### src/rtl/uart_rx_fifo_if.sv
// uart_rx_fifo_if
//   Bundles the signals of the UART receive buffer. This covers the byte-done
//   pulse from the receiver, the FWFT read port, and the status and overflow
//   reporting.
//   slave  : the FIFO side. It takes the receiver pulse, rd_ready and
//            clr_overflow. It drives the read port and the status outputs.
//   master : the surrounding logic. Its directions are the reverse of slave.
interface uart_rx_fifo_if #(
    parameter int PAYLOAD_BITS = 8,
    parameter int DEPTH        = 16
);
    localparam int ADDR_W = $clog2(DEPTH);

    logic                    uart_rx_valid;
    logic                    uart_rx_break;
    logic [PAYLOAD_BITS-1:0] uart_rx_data;
    logic                    rd_ready;
    logic                    rd_valid;
    logic [PAYLOAD_BITS-1:0] rd_data;
    logic                    rd_break;
    logic [ADDR_W:0]         count;
    logic                    full;
    logic                    rx_level;
    logic                    overflow;
    logic [7:0]              drop_count;
    logic                    clr_overflow;

    modport slave (
        input  uart_rx_valid, uart_rx_break, uart_rx_data, rd_ready, clr_overflow,
        output rd_valid, rd_data, rd_break, count, full, rx_level, overflow, drop_count
    );

    modport master (
        output uart_rx_valid, uart_rx_break, uart_rx_data, rd_ready, clr_overflow,
        input  rd_valid, rd_data, rd_break, count, full, rx_level, overflow, drop_count
    );
endinterface

### src/rtl/uart_rx_fifo.sv
// uart_rx_fifo
//   Circular receive buffer that sits after the UART receiver. Each one-cycle
//   valid pulse stores {break, data} as one entry. The head entry is shown
//   first-word-fall-through on a valid/ready read port. If the buffer is full
//   and nothing pops, the incoming byte is dropped. A drop sets a sticky
//   overflow flag and bumps a saturating 8-bit drop counter.
// Ports
//   clk    : system clock
//   resetn : asynchronous active-low reset; discards all entries
//   bus    : uart_rx_fifo_if.slave. It carries the receiver pulse, the read
//            port, count/full/rx_level, and overflow/drop_count/clr_overflow.
module uart_rx_fifo #(
    parameter int PAYLOAD_BITS = 8,
    parameter int DEPTH        = 16,
    parameter int LEVEL        = 8
) (
    input  logic           clk,
    input  logic           resetn,
    uart_rx_fifo_if.slave  bus
);
    localparam int ADDR_W = $clog2(DEPTH);
    localparam logic [ADDR_W:0] CNT_FULL  = (ADDR_W+1)'(DEPTH);
    localparam logic [ADDR_W:0] CNT_LEVEL = (ADDR_W+1)'(LEVEL);

    logic [PAYLOAD_BITS:0] mem [DEPTH];
    logic [ADDR_W-1:0]     wr_ptr, rd_ptr;
    logic [ADDR_W:0]       count;
    logic                  overflow;
    logic [7:0]            drop_count;

    logic push, pop, full, wr_en, drop;

    assign full  = (count == CNT_FULL);
    assign push  = bus.uart_rx_valid;
    assign pop   = (count != '0) & bus.rd_ready;
    // A pop in the same cycle frees the slot, so a full FIFO can still accept.
    assign wr_en = push & (~full | pop);
    assign drop  = push & full & ~pop;

    // Storage has no reset; entries are only visible through count.
    always_ff @(posedge clk) begin
        if (wr_en) mem[wr_ptr] <= {bus.uart_rx_break, bus.uart_rx_data};
    end

    always_ff @(posedge clk or negedge resetn) begin
        if (!resetn) begin
            wr_ptr <= '0;
            rd_ptr <= '0;
            count  <= '0;
        end else begin
            if (wr_en) wr_ptr <= wr_ptr + ADDR_W'(1);
            if (pop)   rd_ptr <= rd_ptr + ADDR_W'(1);
            if (wr_en && !pop)      count <= count + (ADDR_W+1)'(1);
            else if (pop && !wr_en) count <= count - (ADDR_W+1)'(1);
        end
    end

    // A drop in the same cycle as clr_overflow wins and restarts the tally at 1.
    always_ff @(posedge clk or negedge resetn) begin
        if (!resetn) begin
            overflow   <= 1'b0;
            drop_count <= '0;
        end else if (drop) begin
            overflow   <= 1'b1;
            if (bus.clr_overflow)        drop_count <= 8'd1;
            else if (drop_count != 8'hFF) drop_count <= drop_count + 8'd1;
        end else if (bus.clr_overflow) begin
            overflow   <= 1'b0;
            drop_count <= '0;
        end
    end

    assign {bus.rd_break, bus.rd_data} = mem[rd_ptr];
    assign bus.rd_valid   = (count != '0);
    assign bus.count      = count;
    assign bus.full       = full;
    assign bus.rx_level   = (count >= CNT_LEVEL);
    assign bus.overflow   = overflow;
    assign bus.drop_count = drop_count;
endmodule

### src/flat_wrapper.sv
// flat-port wrapper written by rule: the top's interface ports become plain ports
module uart_rx_fifo_flat 
#(
    parameter int PAYLOAD_BITS = 8,
    parameter int DEPTH        = 16,
    parameter int LEVEL        = 8
)
  (clk, resetn, bus_uart_rx_valid, bus_uart_rx_break, bus_uart_rx_data, bus_rd_ready, bus_clr_overflow, bus_rd_valid, bus_rd_data, bus_rd_break, bus_count, bus_full, bus_rx_level, bus_overflow, bus_drop_count);
  uart_rx_fifo_if #(.PAYLOAD_BITS(PAYLOAD_BITS), .DEPTH(DEPTH)) bus_i ();
  input  logic clk;
  input  logic resetn;
  input wire logic [$bits(bus_i.uart_rx_valid)-1:0] bus_uart_rx_valid;
  input wire logic [$bits(bus_i.uart_rx_break)-1:0] bus_uart_rx_break;
  input wire logic [$bits(bus_i.uart_rx_data)-1:0] bus_uart_rx_data;
  input wire logic [$bits(bus_i.rd_ready)-1:0] bus_rd_ready;
  input wire logic [$bits(bus_i.clr_overflow)-1:0] bus_clr_overflow;
  output wire logic [$bits(bus_i.rd_valid)-1:0] bus_rd_valid;
  output wire logic [$bits(bus_i.rd_data)-1:0] bus_rd_data;
  output wire logic [$bits(bus_i.rd_break)-1:0] bus_rd_break;
  output wire logic [$bits(bus_i.count)-1:0] bus_count;
  output wire logic [$bits(bus_i.full)-1:0] bus_full;
  output wire logic [$bits(bus_i.rx_level)-1:0] bus_rx_level;
  output wire logic [$bits(bus_i.overflow)-1:0] bus_overflow;
  output wire logic [$bits(bus_i.drop_count)-1:0] bus_drop_count;
  assign bus_i.uart_rx_valid = bus_uart_rx_valid;
  assign bus_i.uart_rx_break = bus_uart_rx_break;
  assign bus_i.uart_rx_data = bus_uart_rx_data;
  assign bus_i.rd_ready = bus_rd_ready;
  assign bus_i.clr_overflow = bus_clr_overflow;
  assign bus_rd_valid = bus_i.rd_valid;
  assign bus_rd_data = bus_i.rd_data;
  assign bus_rd_break = bus_i.rd_break;
  assign bus_count = bus_i.count;
  assign bus_full = bus_i.full;
  assign bus_rx_level = bus_i.rx_level;
  assign bus_overflow = bus_i.overflow;
  assign bus_drop_count = bus_i.drop_count;
  uart_rx_fifo #(.PAYLOAD_BITS(PAYLOAD_BITS), .DEPTH(DEPTH), .LEVEL(LEVEL)) u_core (.clk(clk), .resetn(resetn), .bus(bus_i));
endmodule
### config.mk
export PLATFORM = asap7
export DESIGN_NAME = uart_rx_fifo_flat
export DESIGN_NICKNAME = d
export VERILOG_FILES = /design/src/rtl/uart_rx_fifo_if.sv /design/src/rtl/uart_rx_fifo.sv /design/src/flat_wrapper.sv
export SDC_FILE = /design/constraint.sdc
export NUM_CORES = 1
export LEC_CHECK = 0
export ABC_CLOCK_PERIOD_IN_PS = 580
export BUFFER_PORTS_ARGS = -buffer_cell BUFx2_ASAP7_75t_R
export CORE_UTILIZATION = 44
export CORNER = WC
export CTS_CLUSTER_DIAMETER = 10
export DETAILED_ROUTE_END_ITERATION = 6
export SLEW_MARGIN = 20
export SYNTH_ARGS = -nofsm -noshare
export SYNTH_HDL_FRONTEND = slang
export SYNTH_SLANG_ARGS = --single-unit
### constraint.sdc
# times in ps, capacitances in fF
create_clock -name clk -period 580 [get_ports clk]
set_input_delay 58 -clock clk [delete_from_list [all_inputs] [get_ports clk]]
set_output_delay 58 -clock clk [all_outputs]
set_load 3 [all_outputs]
==> results of run 1 <==
[registers in the layout (all words and copies together), names as in the netlist]
signal,flops
u_core.bus.count,5
u_core.bus.drop_count,8
u_core.bus.overflow,1
u_core.mem,144
u_core.rd_ptr,4
u_core.wr_ptr,4
[cells by family (layout without fill, tap and decap cells)]
kind of cell             count (synthesis)  count (layout)  share of synthesized area [%]
AO/OA/AOI/OAI                          249             249                          21.77
XOR/XNOR                                12              12                          1.664
adder cells (fa/ha/maj)                  2               2                         0.2899
buffers and inverters                  153             218                          8.445
flip-flops                             166             166                          43.51
other                                    1              22                        0.03781
AND/OR/NAND/NOR                        316             316                          24.29
[cells in the mapped netlist, drive strengths merged]
cell,number
AND2,17
AND3,41
AND4,9
AND5,1
AO21,133
AO22,1
AO33,8
AOI21,2
AOI211,2
BUF,69
DFFASRHQN,22
DFFHQN,144
FA,1
INV,84
MAJ,1
NAND2,126
NOR2,92
NOR3,1
OA21,36
OA211,55
OA33,5
OAI21,7
OR2,5
OR3,13
OR4,7
OR5,4
TIEHI,1
XNOR2,12
[metrics by stage]
step	power, mW	worst slack (ps)
floorplan	1.173	103.9
global placement	1.259	81.24
detailed placement	1.260	73.28
CTS	1.542	0.1889
global route	1.619	-13.30
finish	1.565	3.688
[final timing paths]
path                                      from             endpoint  depth (start not counted)
min in group asynchronous               resetn  u_core.bus.overflow                          3
hold / removal             bus_uart_rx_data[6]     u_core.mem[8][6]                          2
setup reg to reg           u_core.bus.count[2]  u_core.bus.count[3]                          8
setup / recovery              u_core.rd_ptr[1]       bus_rd_data[6]                          7
max in group asynchronous               resetn     u_core.rd_ptr[2]                          3
hold reg to reg               u_core.mem[1][8]     u_core.mem[1][8]                          1
[power by group]
part	total, mW	leakage [nW]	internal, mW	switching, mW
sequential	0.599	495	0.503	0.0956
combinational	0.719	799	0.389	0.329
clock	0.247	112	0.142	0.105
[timing repair]
| item | in CTS | in global routing |
|---|---|---|
| endpoints found under the hold margin | 27 | 9 |
| pin swaps | 0 | 3 |
| endpoints found under the setup margin | 9 | 9 |
| setup buffers | 16 | 10 |
| gates resized for setup | 25 | 17 |
| hold buffers | 5 | 4 |
| cloned | 2 | 1 |
[area by class of cell]
class | count | area (µm²)
Fill cell | 1366 | 128.2
Multi-Input combinational cell | 579 | 55.77
Sequential cell | 166 | 50.33
Timing Repair Buffer | 102 | 9.171
Clock buffer | 24 | 4.870
Inverter | 84 | 3.732
Tap cell | 118 | 3.441
Tie cell | 22 | 0.9623
Clock inverter | 8 | 0.6998
[worst max-delay path, delay by kind of cell (launching register included)]
kind / cells / cell delay, ps
AO/OA/AOI/OAI: 3 / 133
flip-flops: 1 / 102
AND/OR/NAND/NOR: 2 / 80
buffers and inverters: 2 / 75
[routing by layer]
layer | global-route usage [%] | vias up | routed length [µm]
M3 | 17.16 | 294 | 1137
M4 | 2.069 | 32 | 148
M2 | 22.58 | 4388 | 1090
M6 | 0 | 0 | 0
M1 | - | 3126 | -
M5 | 1.718 | 0 | 32
M7 | 0 | - | 0
==> qor.yml, run 1 <==
drc: 0
initial_utilization_pct: 44.97
hold_ws_ps: 3.213
via_per_inst: 7.108
avgSynthCellArea_um2: 0.1287
relSlewSlack_pct: 51.76
io_pins: 40
r2r_setup_slack_ps: 67
synth_cell_types: 33
synthCells: 899
drt_iter0_markers: 188
max_stage_delay_ps: 102
grt_max_degree: 32
die_h_um: 18.21
clock_latency_ps: 127
die_area_um2: 331.8
p_leak_nw: 1405
clockBufferDepth: 2
finClkSkew_ps: 8.263
syn_to_final_growth_pct: 11.49
cap_violations: 0
rows: 59
worst_setup_path_start_kind: "flip-flop"
powerDensity_mw_per_mm2: 12140
ir_worst_vdd_v: 0.004423
via_count: 7840
holdCritPathClass: "in2reg"
fin_nets: 987
final_common_cell: "DFFHQNx1"
cts_made_buffers: 17
io_buffers: 39
ys_ff_latch: 166
finalCriticalPeriod_ps: 576.3
setup_tns_ps: 0
ant_nets: 0
rsz0062_at_grt: "yes"
outcome: "finished clean"
chipWidth_um: 18.21
fmax_mhz: 1735
critPathMostFrequentCell: "AO21x1"
setup-violations-final: 0
drt_wl_total_mm: 2.408
crit_arrival_ps: 518
ys_seq_area_share_pct: 43.51
first_global_vias: 7078
stdcell_count: 1103
fin_util_pct: 50.14
dpl_cell_area_um2: 118.9
worstMarginPinSlew_ps: 154.4
path_max_fanout: 8
most-common-layout-cells: "DFFHQNx1, AO21x1, NAND2x1"
place_hpwl_mm: 1.502
routedWlPerCell_um: 2.183
slowest_stage: "DFFASRHQNx1"
netlist_area_um2: 115.7
period_share_pct: 99.36
drv_slew: 0
path_clk_slew_ps: 26
cts_tree: "built"
place_congestion: 0.5412
yosys.area.top_type_share_pct: 36.30
synth_top_area_cell: "DFFHQNx1"
placed_cells: 1033
num_antenna_cells: 0
clock-sinks: 166
grt_usage_pct: 8.888
ys_top_cells_by_area: "DFFHQNx1, AO21x1, NAND2x1, DFFASRHQNx1, NOR2x1"
hold_viol: 0
cts.htree.levels: 4
root_buffer: "BUFx4"
worstPathCellList: "BUFx6f > AND2x4 > OA211x2 > AO21x1 > OR3x1 > AO21x1 > BUFx3"
core_region_area_um2: 257.2
critPathKind: "reg2out"
ys_warn_count: 1
drive_above_1_share_pct: 28.22
worstSetupEndpointType: "output port"
grt_pass1_wl_mm: 3.694
dr.pass1.iters: 4
globalRoute.totalOverflow: 0
final_area_um2: 129.0
critPathRequiredTime_ps: 522
(Power assumes the default switching activity.)
==> run 2: changes to the inputs <==
CELL_PAD_IN_SITES_DETAIL_PLACEMENT = 1   (was default)
CELL_PAD_IN_SITES_GLOBAL_PLACEMENT = 1   (was default)
PLACE_DENSITY_LB_ADDON = 0.08   (was default)
==> qor.yml, run 2 (synthesis gave the netlist of run 1 again) <==
most-common-layout-cells: "DFFHQNx1, AO21x1, NAND2x1"
via_per_inst: 7.363
fin_total_pwr_mw: 1.594
path_max_fanout: 8
fin_util_pct: 50.08
io_buffers: 39
cts_tree: "built"
die_area_um2: 331.8
drc: 0
dr.pass1.iters: 4
grt_usage_pct: 9.415
via_count: 7981
r2r_start: "u_core.bus.count[2]"
holdCritPathClass: "in2async"
worstSetupEndpointType: "output port"
timing.rr.end: "u_core.bus.count[3]"
grt_max_degree: 37
period_share_pct: 100.5
worstMarginPinSlew_ps: 160.5
path_clk_slew_ps: 26
layout_setup_ws_ps: -3.145
clock_latency_ps: 126
p_leak_nw: 1414
relSlewSlack_pct: 49.84
first_global_vias: 7497
wl_m4_um: 139
drt_iter0_markers: 223
io_pins: 40
final_area_um2: 128.8
syn_to_final_growth_pct: 11.34
cts_made_buffers: 17
cts.htree.levels: 4
clock-sinks: 166
outcome: "complete, but fails checks"
critPathKind: "reg2out"
final_common_cell: "DFFHQNx1"
wl_m2_mm: 1.115
chipWidth_um: 18.21
crit_arrival_ps: 525
cap_violations: 0
r2r_setup_slack_ps: 71
fill_cells: 1715
dpl_cell_area_um2: 118.8
regMostFlops: "u_core.mem"
worst_setup_path_start_kind: "flip-flop"
wl_m3_mm: 1.320
finalCriticalPeriod_ps: 583.1
clockBufferDepth: 2
root_buffer: "BUFx4"
rsz0062_at_grt: "yes"
post-place-ws_ps: 49.80
worstSetupStartpoint: "u_core.rd_ptr[0]"
setup-violations-final: 6
critPathRequiredTime_ps: 522
place_congestion: 0.5556
powerDensity_mw_per_mm2: 12380
fmax_mhz: 1715
fin_nets: 969
hold_ws_ps: 2.741
initial_utilization_pct: 44.97
drt_wl_total_mm: 2.597
drv_slew: 0
largest_register_ffs: 144
grt_pass1_wl_mm: 3.936
routedWlPerCell_um: 2.396
ir_worst_vdd_v: 0.004364
ant_nets: 0
core_region_area_um2: 257.2
rows: 59
reg.largest.list: "u_core.mem (144), u_core.bus.drop_count (8), u_core.bus.count (5)"
num_antenna_cells: 0
die_h_um: 18.21
place_hpwl_mm: 1.749
finClkSkew_ps: 10.62
globalRoute.totalOverflow: 0
violations: "negative setup slack"
drive_above_1_share_pct: 26.81
reg2reg_depth: 8
hold_viol: 0
==> run 2: how the worst max path moves through the flow <==
| stage | endpoint | cells after the start |
|---|---|---|
| detailed placement | bus_rd_data[5] | 6 |
| finish | bus_rd_data[4] | 6 |
| CTS | bus_rd_break | 7 |
| global route | bus_rd_data[4] | 6 |
| floorplan | u_core.bus.count[3] | 9 |
| global placement | bus_rd_data[5] | 6 |
==> run 2: what timing repair did <==
| item | in CTS | in global routing |
|---|---|---|
| gates cloned | 1 | 4 |
| endpoints found under the setup margin | 9 | 9 |
| endpoints found under the hold margin | 25 | 1 |
| pin swaps | 0 | 4 |
| resized for setup | 27 | 32 |
| setup buffers | 9 | 1 |
| hold buffers | 4 | 1 |
==> run 2: area by class of cell <==
class	instances	area [µm²]	share of cell area (%)
clock inverters	6	0.5686	0.4415
well taps	118	3.441	2.671
repair buffers	84	8.442	6.554
tie cells	22	0.9623	0.7471
clock buffers	25	5.511	4.279
multi-input cells	579	55.77	43.30
flip-flops and latches	166	50.33	39.08
inverters	84	3.776	2.932
==> run 2: layer usage <==
metal  global-route usage, %  share of wire [%]  vias to the layer above
M5                     1.298               0.85                        0
M2                     22.62                 43                     4543
M4                     1.901                5.4                       26
M6                         0                  0                        0
M1                         -                  -                     3088
M7                         0                  0                        -
M3                     19.83                 51                      324
==> run 2: worst max-delay path, stage by stage, from the launching register on <==
cell	delay [ps]
DFFASRHQNx1	118
BUFx10	61
BUFx6f	35
OA211x2	57
OA33x2	63
AND3x1	32
BUFx3	34
==> run 2: metrics by stage <==
step                      TNS, ps  instances
after floorplan                 0        920
after global placement          0       1033
after detailed placement        0       1033
after CTS                       0       1078
after global routing       -126.4       1084
final                      -9.704       1084
==> run 2: report_power, final <==
group | internal, mW | total (mW) | switching [mW]
registers | 0.503 | 0.604 | 0.100
logic | 0.390 | 0.726 | 0.335
clock network | 0.162 | 0.264 | 0.102
total | 1.06 | 1.59 | 0.537
==> run 3: changes to the inputs <==
ABC_AREA = 1   (was default)
CORE_MARGIN = 1   (was default)
==> qor.yml, run 3 <==
outcome: "complete, but fails checks"
violations: "negative setup slack"
final_common_cell: "AO21x1"
crit_path_end: "bus_rd_data[2]"
ys_seq_area_share_pct: 44.56
routedWlPerCell_um: 2.467
r2r_setup_slack_ps: 29
cts.htree.levels: 4
synth_top_area_cell: "DFFHQNx1"
crit_arrival_ps: 553
fmax_mhz: 1637
r2r_start: "u_core.bus.count[2]"
setup-violations-final: 9
fin_nets: 929
drt_wl_total_mm: 2.578
worstPathCellList: "BUFx10 > BUFx12f > AO21x1 > AO21x1 > OA211x2 > NAND2x1 > NAND2x1 > NAND2x1 > BUFx3"
core_region_area_um2: 254.6
wl_m3_mm: 1.241
ys_top_cells_by_area: "DFFHQNx1, AO21x1, NOR2x1, DFFASRHQNx1, OA21x2"
worstSetupEndpointType: "output port"
setup_tns_ps: -214.3
yosys.area.top_type_share_pct: 37.18
regMostFlops: "u_core.mem"
finClkSkew_ps: 8.794
ys_warn_count: 1
powerDensity_mw_per_mm2: 12430
first_global_vias: 7427
cts_tree: "built"
drc: 0
reg.largest.list: "u_core.mem (144), u_core.bus.drop_count (8), u_core.bus.count (5)"
globalRoute.totalOverflow: 0
drt_iter0_markers: 169
synth_cell_types: 36
grt_pass1_wl_mm: 3.995
netlist_area_um2: 112.9
num_antenna_cells: 0
reg2reg_depth: 10
synthCells: 845
critPathRequiredTime_ps: 522
via_per_inst: 7.391
most-common-layout-cells: "AO21x1, DFFHQNx1, NOR2x1"
path_max_fanout: 7
clock_latency_ps: 126
relSlewSlack_pct: 47.01
largest_register_ffs: 144
chipWidth_um: 18.02
ir_worst_vdd_v: 0.004114
cts_made_buffers: 17
post-synth-top-count-cell: "AO21x1"
ant_nets: 0
path_clk_slew_ps: 25
seq_power_share_pct: 37.2
layout_setup_ws_ps: -30.73
io_buffers: 39
combPwrFrac_pct: 45.9
synthFlopType: "DFFHQNx1"
die_area_um2: 324.8
wl_m2_mm: 1.138
clockBufferDepth: 2
placed_cells: 994
critPathMostFrequentCell: "NAND2x1"
via_count: 7724
drive_above_1_share_pct: 28.05
initial_utilization_pct: 44.35
holdCritPathClass: "in2async"
place_hpwl_mm: 1.664
cap_violations: 0
p_clk_share_pct: 16.9
intPower_mw: 1.036
slowest_stage: "DFFASRHQNx1"
synth.top_cells.by_count: "AO21x1, DFFHQNx1, NOR2x1"
post-place-ws_ps: -4.330
die_h_um: 18.02
drv_slew: 0
rsz0062_at_grt: "yes"
worst_setup_path_start_kind: "flip-flop"
switching_share_pct: 34.13
switchingPower_uw: 537.4
ys_ff_latch: 166
worstSetupStartpoint: "u_core.rd_ptr[0]"
timing.rr.end: "u_core.bus.count[3]"
finalCriticalPeriod_ps: 610.7
rows: 59
critPathKind: "reg2out"
grt_usage_pct: 9.796
period_share_pct: 105.3
synthArstFlopShare_pct: 13.25
grt_max_degree: 23
syn_to_final_growth_pct: 12.15
avgSynthCellArea_um2: 0.1337
worstMarginPinSlew_ps: 169.6
fin_total_pwr_mw: 1.575
stdcell_count: 1045
root_buffer: "BUFx4"
wl_m4_um: 154
max_stage_delay_ps: 118
p_leak_nw: 1357
hold_viol: 0
dr.max_layer_used: "M5"
io_pins: 40
clock-sinks: 166
dr.pass1.iters: 3
fin_util_pct: 49.74
place_congestion: 0.5768
## run 3: cell types whose count changed in the layout (fill, tap and decap cells not counted), moves of 12 or more
cell,previous run,this run
AND3x1,41,11
AO21x1,131,174
INVx1,83,46
NAND2x1,125,88
OA211x2,55,22
OA21x2,36,78
XNOR2x2,12,0
XOR2x2,0,12
## run 3: metal layers
layer	vias to the layer above	track usage, %
M3	326	19.60
M5	0	1.850
M6	0	0
M7	-	0
M2	4390	24.40
M1	2954	-
M4	54	1.934
## run 3: critical path, delay by kind of cell (launching register included)
family	cells	cell delay, ps
buffers and inverters	3	120
DFF	1	118
AOI/OAI and AO/OA	3	118
and+or+nand+nor	3	67
## run 3: cell families (layout without fill, tap and decap cells)
logic type,count (synthesis),count (layout),synth area share [%]
xor+xnor,12,12,1.704
fa+ha+maj,2,2,0.2969
other cells,1,22,0.03873
compound gates,309,309,26.85
flops,166,166,44.56
simple gates,247,247,20.29
buf+inv,108,169,6.248
## run 3: stage by stage
step	hold WS (ps)	instance area [µm²]
3_5_place_dp	93.58	117.7
4_1_cts	0.9594	126.4
2_1_floorplan	29.75	113.9
3_3_place_gp	90.70	117.7
6_report	2.411	126.7
5_1_grt	0.5950	126.7
## run 3: layout make-up
cell class	count	area, µm²
Clock buffer	24	5.278
Inverter	53	2.493
Tie cell	22	0.9623
Timing Repair Buffer	84	7.538
Clock inverter	8	1.035
Fill cell	1658	128.0
Tap cell	118	3.441
Sequential cell	166	50.33
Multi-Input combinational cell	570	55.58
## run 3: power by group through the flow
stage / Clock, mW / Sequential (mW) / Combinational, mW
global placement: 0 / 0.592 / 0.678
floorplan: 0 / 0.582 / 0.585
global route: 0.278 / 0.594 / 0.757
CTS: 0.269 / 0.585 / 0.721
detailed placement: 0 / 0.594 / 0.688
finish: 0.266 / 0.585 / 0.723
## run 3: how the worst min path moves through the flow
stage                                   from                  endpoint  slack, ps  cells past startpoint
floorplan                             resetn       u_core.bus.count[0]         30                      0
global placement    u_core.bus.drop_count[3]  u_core.bus.drop_count[3]         91                      1
detailed placement  u_core.bus.drop_count[6]  u_core.bus.drop_count[6]         94                      1
CTS                                   resetn       u_core.bus.count[0]          1                      3
global route             bus_uart_rx_data[5]          u_core.mem[1][5]        0.6                      2
finish                                resetn       u_core.bus.count[1]          2                      3
## run 3: what timing repair did
action	in CTS	in global routing
gates resized for setup	29	10
gates cloned	2	0
setup buffers	8	0
hold buffers	9	0
hold endpoints to repair	60	0
endpoints found under the setup margin	10	10
pin swaps	5	3
